### src/rtl/serial_chunk_adder.sv
// serial_chunk_adder
//
// Multi-cycle WIDTH-bit adder with carry-in. Each clock it adds CHUNK bits,
// and a registered carry links one chunk to the next. The carry chain is
// only CHUNK+1 bits long, at the cost of NCHUNK = WIDTH/CHUNK cycles of
// latency. Operands arrive and results leave through valid/ready handshakes.
//
// Parameters
//   WIDTH  operand and sum width; must be an integer multiple of CHUNK
//   CHUNK  bits added per cycle, 1 <= CHUNK <= WIDTH
//
// Ports
//   clk        rising-edge clock
//   rst_n      asynchronous active-low reset
//   in_valid   operands a, b and cin are valid
//   in_ready   block accepts operands this cycle (combinational on out_ready)
//   a, b       WIDTH-bit operands, unsigned or two's complement
//   cin        carry-in
//   out_valid  sum / cout (/ ovf) are valid
//   out_ready  consumer accepts the result
//   sum        a + b + cin modulo 2^WIDTH
//   cout       carry out of the MSB
//   ovf        signed overflow (only with SERIAL_CHUNK_ADDER_OVF_EN defined)
//
// Optional feature: define SERIAL_CHUNK_ADDER_OVF_EN to add the ovf port and
// its register. Without it there is no ovf port and no related logic.

module serial_chunk_adder #(
    parameter int WIDTH = 8,
    parameter int CHUNK = 2
) (
    input  logic             clk,
    input  logic             rst_n,
    input  logic             in_valid,
    output logic             in_ready,
    input  logic [WIDTH-1:0] a,
    input  logic [WIDTH-1:0] b,
    input  logic             cin,
    output logic             out_valid,
    input  logic             out_ready,
    output logic [WIDTH-1:0] sum,
    output logic             cout
`ifdef SERIAL_CHUNK_ADDER_OVF_EN
    ,
    output logic             ovf
`endif
);

    localparam int NCHUNK = WIDTH / CHUNK;
    localparam int CNT_W  = (NCHUNK > 1) ? $clog2(NCHUNK) : 1;
    localparam logic [CNT_W-1:0] LAST_CNT = CNT_W'(NCHUNK - 1);

    typedef enum logic [1:0] {
        IDLE,
        RUN,
        DONE
    } state_t;

    state_t state;
    state_t state_next;

    logic             accept;
    logic             last;
    logic [CNT_W-1:0] cnt;
    logic             carry;
    logic [WIDTH-1:0] op_a;
    logic [WIDTH-1:0] op_b;
    logic [WIDTH-1:0] sum_q;
    logic [WIDTH-1:0] sum_next;
    logic             cout_q;

    // {carry out, CHUNK-bit sum} of the chunk currently at the bottom of
    // the operand shift registers
    logic [CHUNK:0]   chunk_res;

    assign chunk_res = {1'b0, op_a[CHUNK-1:0]}
                     + {1'b0, op_b[CHUNK-1:0]}
                     + {{CHUNK{1'b0}}, carry};

    // The new chunk result enters the sum register at the MSB end. After
    // NCHUNK shifts the first chunk has moved down to bit 0.
    if (CHUNK == WIDTH) begin : g_full
        assign sum_next = chunk_res[CHUNK-1:0];
    end else begin : g_part
        assign sum_next = {chunk_res[CHUNK-1:0], sum_q[WIDTH-1:CHUNK]};
    end

    assign in_ready  = (state == IDLE) | ((state == DONE) & out_ready);
    assign accept    = in_valid & in_ready;
    assign last      = (cnt == LAST_CNT);
    assign out_valid = (state == DONE);
    assign sum       = sum_q;
    assign cout      = cout_q;

`ifdef SERIAL_CHUNK_ADDER_OVF_EN
    logic ovf_q;
    logic msb_carry_in;

    // The carry into the chunk MSB follows from the sum bit: s = a ^ b ^ c_in
    assign msb_carry_in = chunk_res[CHUNK-1] ^ op_a[CHUNK-1] ^ op_b[CHUNK-1];
    assign ovf          = ovf_q;
`endif

    // State register
    always_ff @(posedge clk or negedge rst_n) begin
        if (!rst_n) begin
            state <= IDLE;
        end else begin
            state <= state_next;
        end
    end

    // Next-state logic
    always_comb begin
        state_next = state;
        case (state)
            IDLE: begin
                if (in_valid) begin
                    state_next = RUN;
                end
            end
            RUN: begin
                if (last) begin
                    state_next = DONE;
                end
            end
            DONE: begin
                if (out_ready) begin
                    state_next = in_valid ? RUN : IDLE;
                end
            end
            default: state_next = IDLE;
        endcase
    end

    // Datapath: operand capture, per-chunk add and result load. Acceptance
    // and RUN never coincide because in_ready is low throughout RUN.
    always_ff @(posedge clk or negedge rst_n) begin
        if (!rst_n) begin
            op_a   <= '0;
            op_b   <= '0;
            carry  <= 1'b0;
            cnt    <= '0;
            sum_q  <= '0;
            cout_q <= 1'b0;
`ifdef SERIAL_CHUNK_ADDER_OVF_EN
            ovf_q  <= 1'b0;
`endif
        end else if (accept) begin
            op_a  <= a;
            op_b  <= b;
            carry <= cin;
            cnt   <= '0;
        end else if (state == RUN) begin
            op_a  <= op_a >> CHUNK;
            op_b  <= op_b >> CHUNK;
            sum_q <= sum_next;
            carry <= chunk_res[CHUNK];
            cnt   <= cnt + CNT_W'(1);
            if (last) begin
                cout_q <= chunk_res[CHUNK];
`ifdef SERIAL_CHUNK_ADDER_OVF_EN
                ovf_q  <= msb_carry_in ^ chunk_res[CHUNK];
`endif
            end
        end
    end

endmodule

### config.mk
export PLATFORM = ihp-sg13g2
export DESIGN_NAME = serial_chunk_adder
export DESIGN_NICKNAME = d
export VERILOG_FILES = /design/src/rtl/serial_chunk_adder.sv
export SDC_FILE = /design/constraint.sdc
export NUM_CORES = 1
export LEC_CHECK = 0
export ABC_CLOCK_PERIOD_IN_PS = 1900
export BUFFER_PORTS_ARGS = -buffer_cell sg13g2_buf_4
export CORE_MARGIN = 22
export CORE_UTILIZATION = 59
export CTS_BUF_LIST = sg13g2_buf_4 sg13g2_buf_8
export DETAILED_ROUTE_END_ITERATION = 10
export PLACE_DENSITY = 0.95
export SLEW_MARGIN = 40
export SYNTH_ARGS = -nofsm -noshare
export SYNTH_HDL_FRONTEND = slang
export SYNTH_SLANG_ARGS = --single-unit
### constraint.sdc
create_clock -name clk -period 1.9 [get_ports clk]
set_clock_uncertainty 0.2 [all_clocks]
set_input_delay 0.38 -clock clk [delete_from_list [all_inputs] [get_ports clk]]
set_output_delay 0.38 -clock clk [all_outputs]
set_load 0.1 [all_outputs]
# ---- Word-level counts from Yosys, hierarchy flattened
# Cells that the tools add are included.
dict set report word_totals {
  register_bits 30
  inputBits 21
  out_inout_bits 11
  elab_cells 38
}
dict set report classes {
  n_addsub 3
  n_eq_ne 6
  mux 13
  n_bitwise 4
  n_reduce_logical 5
}
# operator n
set op_table {}
lappend op_table {{$mux 8} 4}
lappend op_table {{$mux 2} 5}
lappend op_table {{$pmux 2 s3} 1}
lappend op_table {{$reduce_and 3->1} 2}
lappend op_table {{$eq 2x2->1 const B} 2}
lappend op_table {{$ne 2x2->1 const B} 2}
lappend op_table {{$add 2x2->3} 1}
lappend op_table {{$add 3x1->3} 1}
lappend op_table {{$mux 1} 3}
lappend op_table {{$add 2x1->2 const B} 1}
lappend op_table {{$and 1x1->1} 2}
lappend op_table {{$eq 2x1->1 const B} 1}
lappend op_table {{$logic_not 2->1} 1}
lappend op_table {{$ne 2x1->1 const B} 1}
lappend op_table {{$reduce_and 2->1} 1}
lappend op_table {{$reduce_bool 2->1} 1}
lappend op_table {{$not 1->1} 1}
lappend op_table {{$or 1x1->1} 1}

# ---- Longest topological paths before layout
# Gate-level depths: netlist of run 1.
dict set report depth {
  ltp_word 6
  depth_mapped 6
  ltp_nobuf 4
}

# ---- Least setup slack after synthesis of run 1
# Ideal clock, no wire load.
dict set report synth_timing {
  path_type {input to output}
  start {input port out_ready}
  end {output port in_ready}
  arrival_time_ns 1.027
  required_time_ns 1.320
  path_slack_ns 0.293
  cell_stages 2
  path_buffers 0
  cell_sequence {inv_1 > a21oi_1}
}
dict set report synth_between {
  elab_chain_len 2
}
# element line_no
set synth_lines {}
lappend synth_lines {{start, declared} 40} ;# input logic out_ready,
lappend synth_lines {{$and 1x1->1} 88} ;# assign in_ready = (state == IDLE) | ((state == DONE) & out_ready);
lappend synth_lines {{$or 1x1->1} 88}
lappend synth_lines {{end, declared} 35} ;# output logic in_ready,
# No other way between the ends.

# ---- Worst setup path after layout of run 1
dict set report layout_timing {
  start {register state[1]}
  end {register op_a[1]}
}
dict set report layout_between {
  elab_chain_len 5
  word_cells_on_any_way 8
  classes_between {eq/ne (2); mux (1); bitwise (3); reduce/logical (2)}
}
# element line_no
set layout_lines {}
lappend layout_lines {{start, declared} 59} ;# state_t state;
lappend layout_lines {{start signal, assigned} 109} ;# state <= state_next;
lappend layout_lines {{$eq 2x2->1} 88}
lappend layout_lines {{$and 1x1->1} 88}
lappend layout_lines {{$or 1x1->1} 88}
lappend layout_lines {{$and 1x1->1} 89} ;# assign accept = in_valid & in_ready;
lappend layout_lines {{$mux 8 / $reduce_bool 2->1 (equally long branches)} n/a}
lappend layout_lines {{end signal, assigned} 155} ;# op_a <= op_a >> CHUNK;
lappend layout_lines {{end, declared} 66} ;# logic [WIDTH-1:0] op_a;
# Parallel ways exist; a longest one is shown, timed or not.
# A chain may end at the register's enable or synchronous reset.

==> impl_metrics.env, run 1 <==
export IMPL_status="finished, final reports clean"
export IMPL_hold_viol_final=0
export IMPL_nWellTaps=0
export IMPL_seq_area_sq_um=1470
export IMPL_tns_ns=0
export IMPL_routed_wl_mm=4.76
export IMPL_drc=0
export IMPL_ir_drop_uv=8500
export IMPL_die_area_sq_um=11900
export IMPL_cap_violations=0
export IMPL_cts_buffers=9
export IMPL_area_growth_pct=23.7
export IMPL_period_minus_slack_ns=1.37
export IMPL_die_height_microns=109
export IMPL_final_cell_mix="40 x buf_4, 30 x dfrbpq_1, 22 x o21ai_1, 18 x inv_1"
export IMPL_tightest_slew_ns=0.234
export IMPL_cpMaxStageDelayCell="dfrbpq_1"
export IMPL_final_common_cell="buf_4"
export IMPL_synth_seq_cells=30
export IMPL_slew_violations=0
export IMPL_seq_area_frac_synth_pct=58.8
export IMPL_dp_cells=169
export IMPL_grt_pass1_vias=1124
export IMPL_reg2reg_slack_ns=0.53
export IMPL_avgSynthCellArea_sq_um=19.1
export IMPL_dpl_hpwl_mm=3.76
export IMPL_metal4_length_microns=258
export IMPL_grt_overflow=0
export IMPL_clkLatencyLatePin_ns=0.21
export IMPL_multi_input_area_sq_um=847
export IMPL_cpMostUsedCell="buf_1"
export IMPL_drtAntennaViolNets=0
export IMPL_yosysTopAreaCell="dfrbpq_1"
export IMPL_grt_max_degree=9
export IMPL_grt_pass1_wl_mm=7.55
export IMPL_clkTransAtPathRegs_ns=0.03
export IMPL_io_buffers=31
export IMPL_wirelength_metal2_mm=2.48
export IMPL_core_area_sq_um=4160
export IMPL_cts_max_level=3
export IMPL_max_freq_mhz=729
export IMPL_worstSetupPathType="reg -> reg"
export IMPL_synth_nets=152
export IMPL_ys_top_cells_by_area="dfrbpq_1 59%, o21ai_1 8.0%, mux2_1 5.1%"
export IMPL_cts_resized=0
export IMPL_layout_nets=201
export IMPL_synth_top_area_share_pct=58.8
export IMPL_crit_chain="nand2b_1 -> nand3_1 -> buf_1 -> buf_1 -> mux2_2"
export IMPL_worst_path_max_fanout=8
export IMPL_cts_max_path_buffers=2
export IMPL_slew_headroom_pct=90.7
export IMPL_via_per_inst=6.04
export IMPL_fin_cells=180
export IMPL_slowest_delay_ns=0.23
export IMPL_required_ns=1.79
export IMPL_n_fill_cell=175
export IMPL_syn_inst=131
export IMPL_start_util_pct=60.0
export IMPL_ys_warn_count=1
export IMPL_num_antenna_cells=0
export IMPL_rows=17
export IMPL_drv_fanout=0
export IMPL_grt_setup_unrepaired="false"
export IMPL_firstDrtPassIters=4
export IMPL_die_w_microns=109
export IMPL_first_iter_violations=92
export IMPL_hp_class="reg -> reg"
export IMPL_cts_root_buf="buf_4"
export IMPL_crit_arrival_ns=1.27
export IMPL_cts_setup_buffers=0
export IMPL_vias=1087
export IMPL_synth_area_sq_um=2500
export IMPL_ios=32
export IMPL_p_leak_uw=0.0918
export IMPL_critPathLaunchType="flop"
export IMPL_setup_violations=0
export IMPL_cellPowerDensity_nw_per_um2=922
export IMPL_fin_crit_sh_pct=72.2
export IMPL_holdBufCountCts=0
export IMPL_cp_end_kind="flop"
export IMPL_tritoncts="done"
export IMPL_clkSinkCount=30
export IMPL_drive_above_1_share_pct=25.6
export IMPL_wl_metal3_mm=2.03
export IMPL_antenna_found_initial=0
export IMPL_gp_congestion=0.535
export IMPL_synth_distinct_cells=23
export IMPL_grt_use_total_pct=5.98
export IMPL_post_drt_wl_per_cell_microns=26.5
path summary, 6_finish.rpt:
path / depth (start not counted) / from / to
max: 5 / state[1] / op_a[1]
min in group asynchronous: 1 / rst_n / op_a[5]
min: 2 / cout / cout
max reg2reg: 5 / state[1] / op_a[1]
min reg2reg: 2 / cout / cout
max in group asynchronous: 3 / rst_n / op_b[0]
kinds of logic (layout without fill, tap and decap cells):
logic type	count (synthesis)	after routing	synth area share [%]
XOR/XNOR	6	6	3.49
flip-flops	30	30	58.8
AND/OR/NAND/NOR	30	30	10.3
buffers and inverters	22	71	7.26
AO/OA/AOI/OAI	33	33	12.6
multiplexers	10	10	7.48
critical path, delay by kind of cell (launching register included):
| kind | cells | cell delay, ns |
|---|---|---|
| muxes | 1 | 0.20 |
| and+or+nand+nor | 2 | 0.23 |
| buffers and inverters | 2 | 0.39 |
| DFF | 1 | 0.23 |
report_power, final:
group,switching (uW),internal (uW)
clock,140,176
sequential,128,1260
combinational,722,421
synth_stat cells:
library cell	number
nor2b_2	1
inv_1	16
nand3_1	5
dfrbpq_1	30
buf_2	2
nor2b_1	1
buf_4	2
nand2_1	13
nand2b_1	2
xnor2_1	3
nand2b_2	1
buf_8	2
mux2_1	7
and2_1	1
and3_1	1
nor2_1	3
a21oi_1	2
a22oi_1	9
nand2_2	1
mux2_2	3
xor2_1	3
or2_1	1
o21ai_1	22
layer usage:
metal   vias up  GRT usage (%)  share of wire (%)
Metal1      558              -                  -
Metal2      486           15.3                 52
Metal3       43           9.01                 43
Metal4        0          0.482                5.4
Metal5        -              0                  0
layout make-up:
type	count	share of cell area, %
multi-input combinational	79	27.4
timing repair buffer	44	17.6
clock buffer	9	4.23
clock inverter	2	0.352
sequential	30	47.6
inverter	16	2.82
stage by stage:
| stage | area, sq um | total power (uW) | worst slack, ns | util (%) | hold WS, ns |
|---|---|---|---|---|---|
| 2_1_floorplan | 2500 | 2260 | 0.293 | - | 0.0669 |
| 3_3_place_gp | 2950 | 2480 | 0.439 | 70.8 | 0.0802 |
| 3_5_place_dp | 2950 | 2540 | 0.355 | 70.8 | 0.0841 |
| 4_1_cts | 3090 | 2860 | 0.516 | 74.2 | 0.0957 |
| 5_1_grt | 3090 | 2990 | 0.418 | 74.2 | 0.114 |
| 6_report | 3090 | 2850 | 0.527 | 74.2 | 0.0908 |
registers in the layout, indices dropped and copies added (netlist names):
register  cells
op_a          8
op_b          8
sum           8
cnt           2
state         2
carry         1
cout          1
(Power assumes the default switching activity.)
==> run 2, diff against run 1 <==
ABC_CLOCK_PERIOD_IN_PS = 1200   (was 1900)
CORE_UTILIZATION = 50   (was 59)
PLACE_DENSITY = 0.9   (was 0.95)
clock period = 1.2 ns   (was 1.9 ns; I/O delays follow)
==> run 2 against run 1 <==
Non-clock buffer count up 13. Largest power group unchanged. Via count up 0.83%. Highest routed layer unchanged. Power up 63%. Utilization down 6.1 points. Critical path type is now reg -> out. Sequential share of layout area down 2.6 points. Critical path depth down 3. Sequential power up 58%. Design area up 5.9%. Worst setup slack worse by 0.49 ns. Routed wire length down 2.7%.
==> impl_metrics.env, run 2 (synthesis results as in run 1) <==
export IMPL_fin_area_sq_um=3270
export IMPL_routed_wl_mm=4.64
export IMPL_ir_drop_uv=6720
export IMPL_cp_end_kind="primary output"
export IMPL_antenna_found_initial=0
export IMPL_worst_path_max_fanout=5
export IMPL_via_per_inst=5.68
export IMPL_dpl_hpwl_mm=3.60
export IMPL_setup_violations=0
export IMPL_critPathLaunchType="flop"
export IMPL_tightest_slew_ns=0.201
export IMPL_fin_crit_sh_pct=96.8
export IMPL_post_place_ws_ns=-0.0363
export IMPL_required_ns=0.76
export IMPL_drc=0
export IMPL_final_common_cell="buf_4"
export IMPL_dp_cells=172
export IMPL_grt_max_degree=9
export IMPL_firstDrtPassIters=4
export IMPL_hold_viol_final=0
export IMPL_status="finished, final reports clean"
export IMPL_post_drt_wl_per_cell_microns=24.0
export IMPL_total_power_uw=4650
export IMPL_post_route_util_pct=68.1
export IMPL_seq_area_sq_um=1470
export IMPL_start_util_pct=52.0
export IMPL_cellPowerDensity_nw_per_um2=1420
export IMPL_cts_max_path_buffers=2
export IMPL_cap_violations=0
export IMPL_postPlaceCellArea_sq_um=3010
export IMPL_drtAntennaViolNets=0
export IMPL_grt_pass1_vias=1076
export IMPL_cts_buffers=9
export IMPL_area_growth_pct=30.9
export IMPL_clkLatencyLatePin_ns=0.22
export IMPL_grt_overflow=0
export IMPL_die_height_microns=115
export IMPL_tritoncts="done"
export IMPL_fin_cells=193
export IMPL_ios=32
export IMPL_n_fill_cell=218
export IMPL_first_iter_violations=81
export IMPL_die_w_microns=115
export IMPL_die_area_sq_um=13200
export IMPL_finalWorstSetupSlack_ns=0.0387
export IMPL_vias=1096
export IMPL_num_antenna_cells=0
export IMPL_nWellTaps=0
export IMPL_final_cell_mix="41 x buf_4, 29 x dfrbpq_1, 22 x o21ai_1, 18 x inv_1, 18 x buf_1"
export IMPL_layout_nets=214
export IMPL_drv_fanout=0
export IMPL_grt_setup_unrepaired="true"
export IMPL_core_area_sq_um=4800
export IMPL_grt_use_total_pct=5.22
export IMPL_crit_arrival_ns=0.72
export IMPL_grt_pass1_wl_mm=6.98
export IMPL_clkSinkCount=30
export IMPL_period_minus_slack_ns=1.16
export IMPL_clkTransAtPathRegs_ns=0.04
export IMPL_p_leak_uw=0.122
export IMPL_rows=18
export IMPL_cts_root_buf="buf_4"
export IMPL_drive_above_1_share_pct=28.5
export IMPL_hp_class="in -> reg"
export IMPL_slew_headroom_pct=92.0
export IMPL_max_freq_mhz=861
export IMPL_gp_congestion=0.552
export IMPL_slew_violations=0
export IMPL_multi_input_area_sq_um=862
export IMPL_io_buffers=31
export IMPL_cts_max_level=3
export IMPL_worstSetupPathType="reg -> out"
-- run 2: changes by cell type in the layout (fill, tap and decap cells not counted), moves of 2 or more --
cell           delta
buf_1             +5
buf_2             +2
buf_8             +2
dlygate4sd3_1     +3
-- run 2: worst paths after layout --
kind	to	cells past startpoint	startpoint	slack, ns
worst max register to register	op_a[5]	6	state[1]	0.07
max in group asynchronous	op_b[7]	2	rst_n	0.50
min in group asynchronous	op_a[7]	1	rst_n	0.03
worst max-delay path	out_valid	2	state[1]	0.04
worst min-delay path	op_b[6]	3	b[6]	0.01
worst min register to register	cout	2	cout	0.09
-- run 2: timing repair --
item	CTS	global route
hold endpoints to repair	2	1
setup buffers	0	7
hold buffers	2	1
endpoints found under the setup margin	2	12
gates resized for setup	2	2
-- run 2: per-stage QoR --
| stage | hold WS (ns) | TNS (ns) |
|---|---|---|
| 2_1_floorplan | 0.0669 | 0 |
| 3_3_place_gp | 0.0783 | 0 |
| 3_5_place_dp | 0.0830 | -0.115 |
| 4_1_cts | 0.000620 | 0 |
| 5_1_grt | 0.00332 | -0.0172 |
| 6_report | 0.0119 | 0 |
-- run 2: power by group --
part           total [uW]  switching [uW]  internal (uW)
Sequential           2200             201           2000
Combinational        1940            1150            796
Clock                 507             229            278
-- run 2: critical path, stage by stage (launching register included) --
cell and delay (ns):
dfrbpq_2 0.23, nor2b_2 0.15, buf_8 0.13
-- run 2: final cells by class --
type | count | area share (%)
Sequential cell | 30 | 45.0
Timing Repair Buffer | 57 | 21.7
Multi-Input combinational cell | 79 | 26.3
Inverter | 16 | 2.66
Clock buffer | 9 | 3.99
Clock inverter | 2 | 0.333
-- run 2: metal layers --
layer / wire (microns) / track usage (%)
Metal2: 2500 / 14.2
Metal3: 1990 / 7.58
Metal4: 144 / 0
Metal5: 0 / 0
==> run 3, diff against run 2 <==
ABC_AREA = 1   (was unset)
==> run 3 against run 2 <==
Routed wire length is 3.3% lower. Synthesized cell count rose by 11%. Cell count rose by 4.1%. Global-route usage up 0.11 points. Critical path type unchanged. Design area down 2.6%.
==> impl_metrics.env, run 3 <==
export IMPL_required_ns=0.76
export IMPL_slew_violations=0
export IMPL_synth_nets=167
export IMPL_cts_root_buf="buf_4"
export IMPL_avgSynthCellArea_sq_um=17.0
export IMPL_dpl_hpwl_mm=3.52
export IMPL_pwr_share_clk_pct=11.3
export IMPL_whs_path_depth=3
export IMPL_die_area_sq_um=13100
export IMPL_grt_pass1_vias=1172
export IMPL_reg2reg_slack_ns=0.09
export IMPL_clkLatencyLatePin_ns=0.22
export IMPL_crit_arrival_ns=0.71
export IMPL_syn_inst=146
export IMPL_hp_class="in -> reg"
export IMPL_hp_start="a[1]"
export IMPL_p_leak_uw=0.121
export IMPL_post_drt_wl_per_cell_microns=22.3
export IMPL_worst_path_max_fanout=5
export IMPL_core_area_sq_um=4770
export IMPL_grt_use_total_pct=5.32
export IMPL_grt_pass1_wl_mm=7.21
export IMPL_antenna_found_initial=0
export IMPL_cts_max_level=3
export IMPL_cts_setup_buffers=0
export IMPL_hold_viol_final=0
export IMPL_fin_crit_sh_pct=95.4
export IMPL_die_w_microns=114
export IMPL_layout_nets=222
export IMPL_cellPowerDensity_nw_per_um2=1410
export IMPL_reg2reg_to="op_b[2]"
export IMPL_max_freq_mhz=873
export IMPL_vias=1095
export IMPL_worst_hold_path_endpoint="op_a[1]"
export IMPL_ir_drop_uv=12800
export IMPL_synth_top_area_share_pct=59.2
export IMPL_ios=32
export IMPL_rows=18
export IMPL_cp_end_kind="primary output"
export IMPL_period_minus_slack_ns=1.15
export IMPL_synthTopCellsByCount="30 x dfrbpq_1, 24 x nand2_1, 20 x inv_1"
export IMPL_r2r_start="state[0]"
export IMPL_ys_warn_count=1
export IMPL_slew_headroom_pct=92.2
export IMPL_via_per_inst=5.45
export IMPL_cts_max_path_buffers=2
export IMPL_p_switching_uw=1610
export IMPL_synth_ff_type="dfrbpq_1"
export IMPL_metal4_length_microns=31
export IMPL_wirelength_metal2_mm=2.33
export IMPL_final_common_cell="buf_4"
export IMPL_ys_top_cells_by_area="dfrbpq_1 59%, nand2_1 7.0%, o21ai_1 6.2%"
export IMPL_worstSetupPathType="reg -> out"
export IMPL_io_buffers=31
export IMPL_cts_buffers=9
export IMPL_tightest_slew_ns=0.194
export IMPL_setup_violations=0
export IMPL_gp_congestion=0.539
export IMPL_start_util_pct=52.1
export IMPL_r2r_cells=6
export IMPL_area_growth_pct=28.3
export IMPL_synth_distinct_cells=20
export IMPL_wl_metal3_mm=2.12
export IMPL_grt_setup_unrepaired="false"
export IMPL_yosysMostFrequentCell="dfrbpq_1"
export IMPL_drv_fanout=0
export IMPL_startpoint="state[0]"
export IMPL_drive_above_1_share_pct=27.4
export IMPL_nWellTaps=0
export IMPL_drtAntennaViolNets=0
export IMPL_num_antenna_cells=0
export IMPL_tritoncts="done"
export IMPL_critPathLaunchType="flop"
export IMPL_synth_seq_cells=30
export IMPL_synth_area_sq_um=2480
export IMPL_tns_ns=0
export IMPL_pwr_share_seq_pct=48.9
export IMPL_status="finished, final reports clean"
export IMPL_grt_overflow=0
export IMPL_die_height_microns=114
export IMPL_sw_frac_of_total_pct=35.9
export IMPL_cap_violations=0
export IMPL_power_frac_comb_pct=39.8
export IMPL_clkTransAtPathRegs_ns=0.04
export IMPL_final_cell_mix="40 x buf_4, 30 x dfrbpq_1, 24 x nand2_1, 22 x inv_1, 17 x o21ai_1"
export IMPL_yosysTopAreaCell="dfrbpq_1"
export IMPL_clkSinkCount=30
export IMPL_drc=0
export IMPL_grt_max_degree=9
export IMPL_firstDrtPassIters=4
export IMPL_hold_ws_ns=0.0197
export IMPL_first_iter_violations=61
export IMPL_routed_wl_mm=4.48
export IMPL_seq_area_frac_synth_pct=59.2
export IMPL_internal_power_uw=2880
[run 3: changes by cell type in the layout (fill, tap and decap cells not counted), moves of 4 or more]
cell / change
nor2_1: +5
mux2_1: -5
o21ai_1: -5
nand2_1: +11
inv_1: +4
inv_2: +4
buf_1: -8
a21oi_1: +5
[run 3: worst max path at each step]
stage,endpoint,slack (ns)
after floorplan,in_ready,0.16
after global placement,op_b[1],0.05
after detailed placement,op_a[4],0.01
after CTS,out_valid,0.03
after global routing,in_ready,0.01
final,in_ready,0.05
[run 3: metrics by stage]
| stage | util [%] | setup WS [ns] | area (sq um) | power [uW] | std cells |
|---|---|---|---|---|---|
| 6_report | 66.9 | 0.0549 | 3190 | 4480 | 201 |
| 5_1_grt | 66.9 | 0.0107 | 3190 | 4720 | 201 |
| 4_1_cts | 66.7 | 0.0275 | 3180 | 4500 | 201 |
| 3_5_place_dp | 62.3 | 0.0101 | 2970 | 3970 | 186 |
| 3_3_place_gp | 62.3 | 0.0545 | 2970 | 3910 | 186 |
| 2_1_floorplan | - | 0.163 | 2490 | 3520 | 146 |
[run 3: final cells by class]
type	count	area (sq um)
Clock inverter	2	10.9
Fill cell	235	1580
Timing Repair Buffer	49	639
Inverter	25	149
Sequential cell	30	1470
Clock buffer	9	131
Multi-Input combinational cell	86	789
[run 3: what timing repair did]
item                                    CTS  global route
resized for setup                         0             1
endpoints found under the hold margin     4             0
hold buffers                              4             0
endpoints found under the setup margin    0             1
[run 3: routing by layer]
metal | global-route usage (%) | vias to the layer above | part of all wire [%]
Metal1 | - | 604 | -
Metal2 | 13.2 | 485 | 52
Metal3 | 8.68 | 6 | 47
Metal4 | 0 | 0 | 0.69
Metal5 | 0 | - | 0
[run 3: critical path, stage by stage (launching register included)]
cell and delay (ns):
dfrbpq_1 0.23, a21oi_2 0.08, buf_4 0.17
[run 3: kinds of logic (layout without fill, tap and decap cells)]
family                    Yosys count  count (layout)  synth area share [%]
and+or+nand+nor                    47              47                  15.0
xor gates and xnor gates            2               2                  1.17
AOI/OAI and AO/OA                  35              35                  13.7
buffers and inverters              30              85                  9.42
muxes                               2               2                  1.46
DFF                                30              30                  59.2
[run 3: power by group through the flow]
stage | clock network, uW | registers, uW | logic, uW
floorplan | 0 | 2650 | 871
global placement | 0 | 2190 | 1720
detailed placement | 0 | 2200 | 1770
CTS | 525 | 2190 | 1780
global route | 570 | 2230 | 1920
finish | 508 | 2190 | 1780
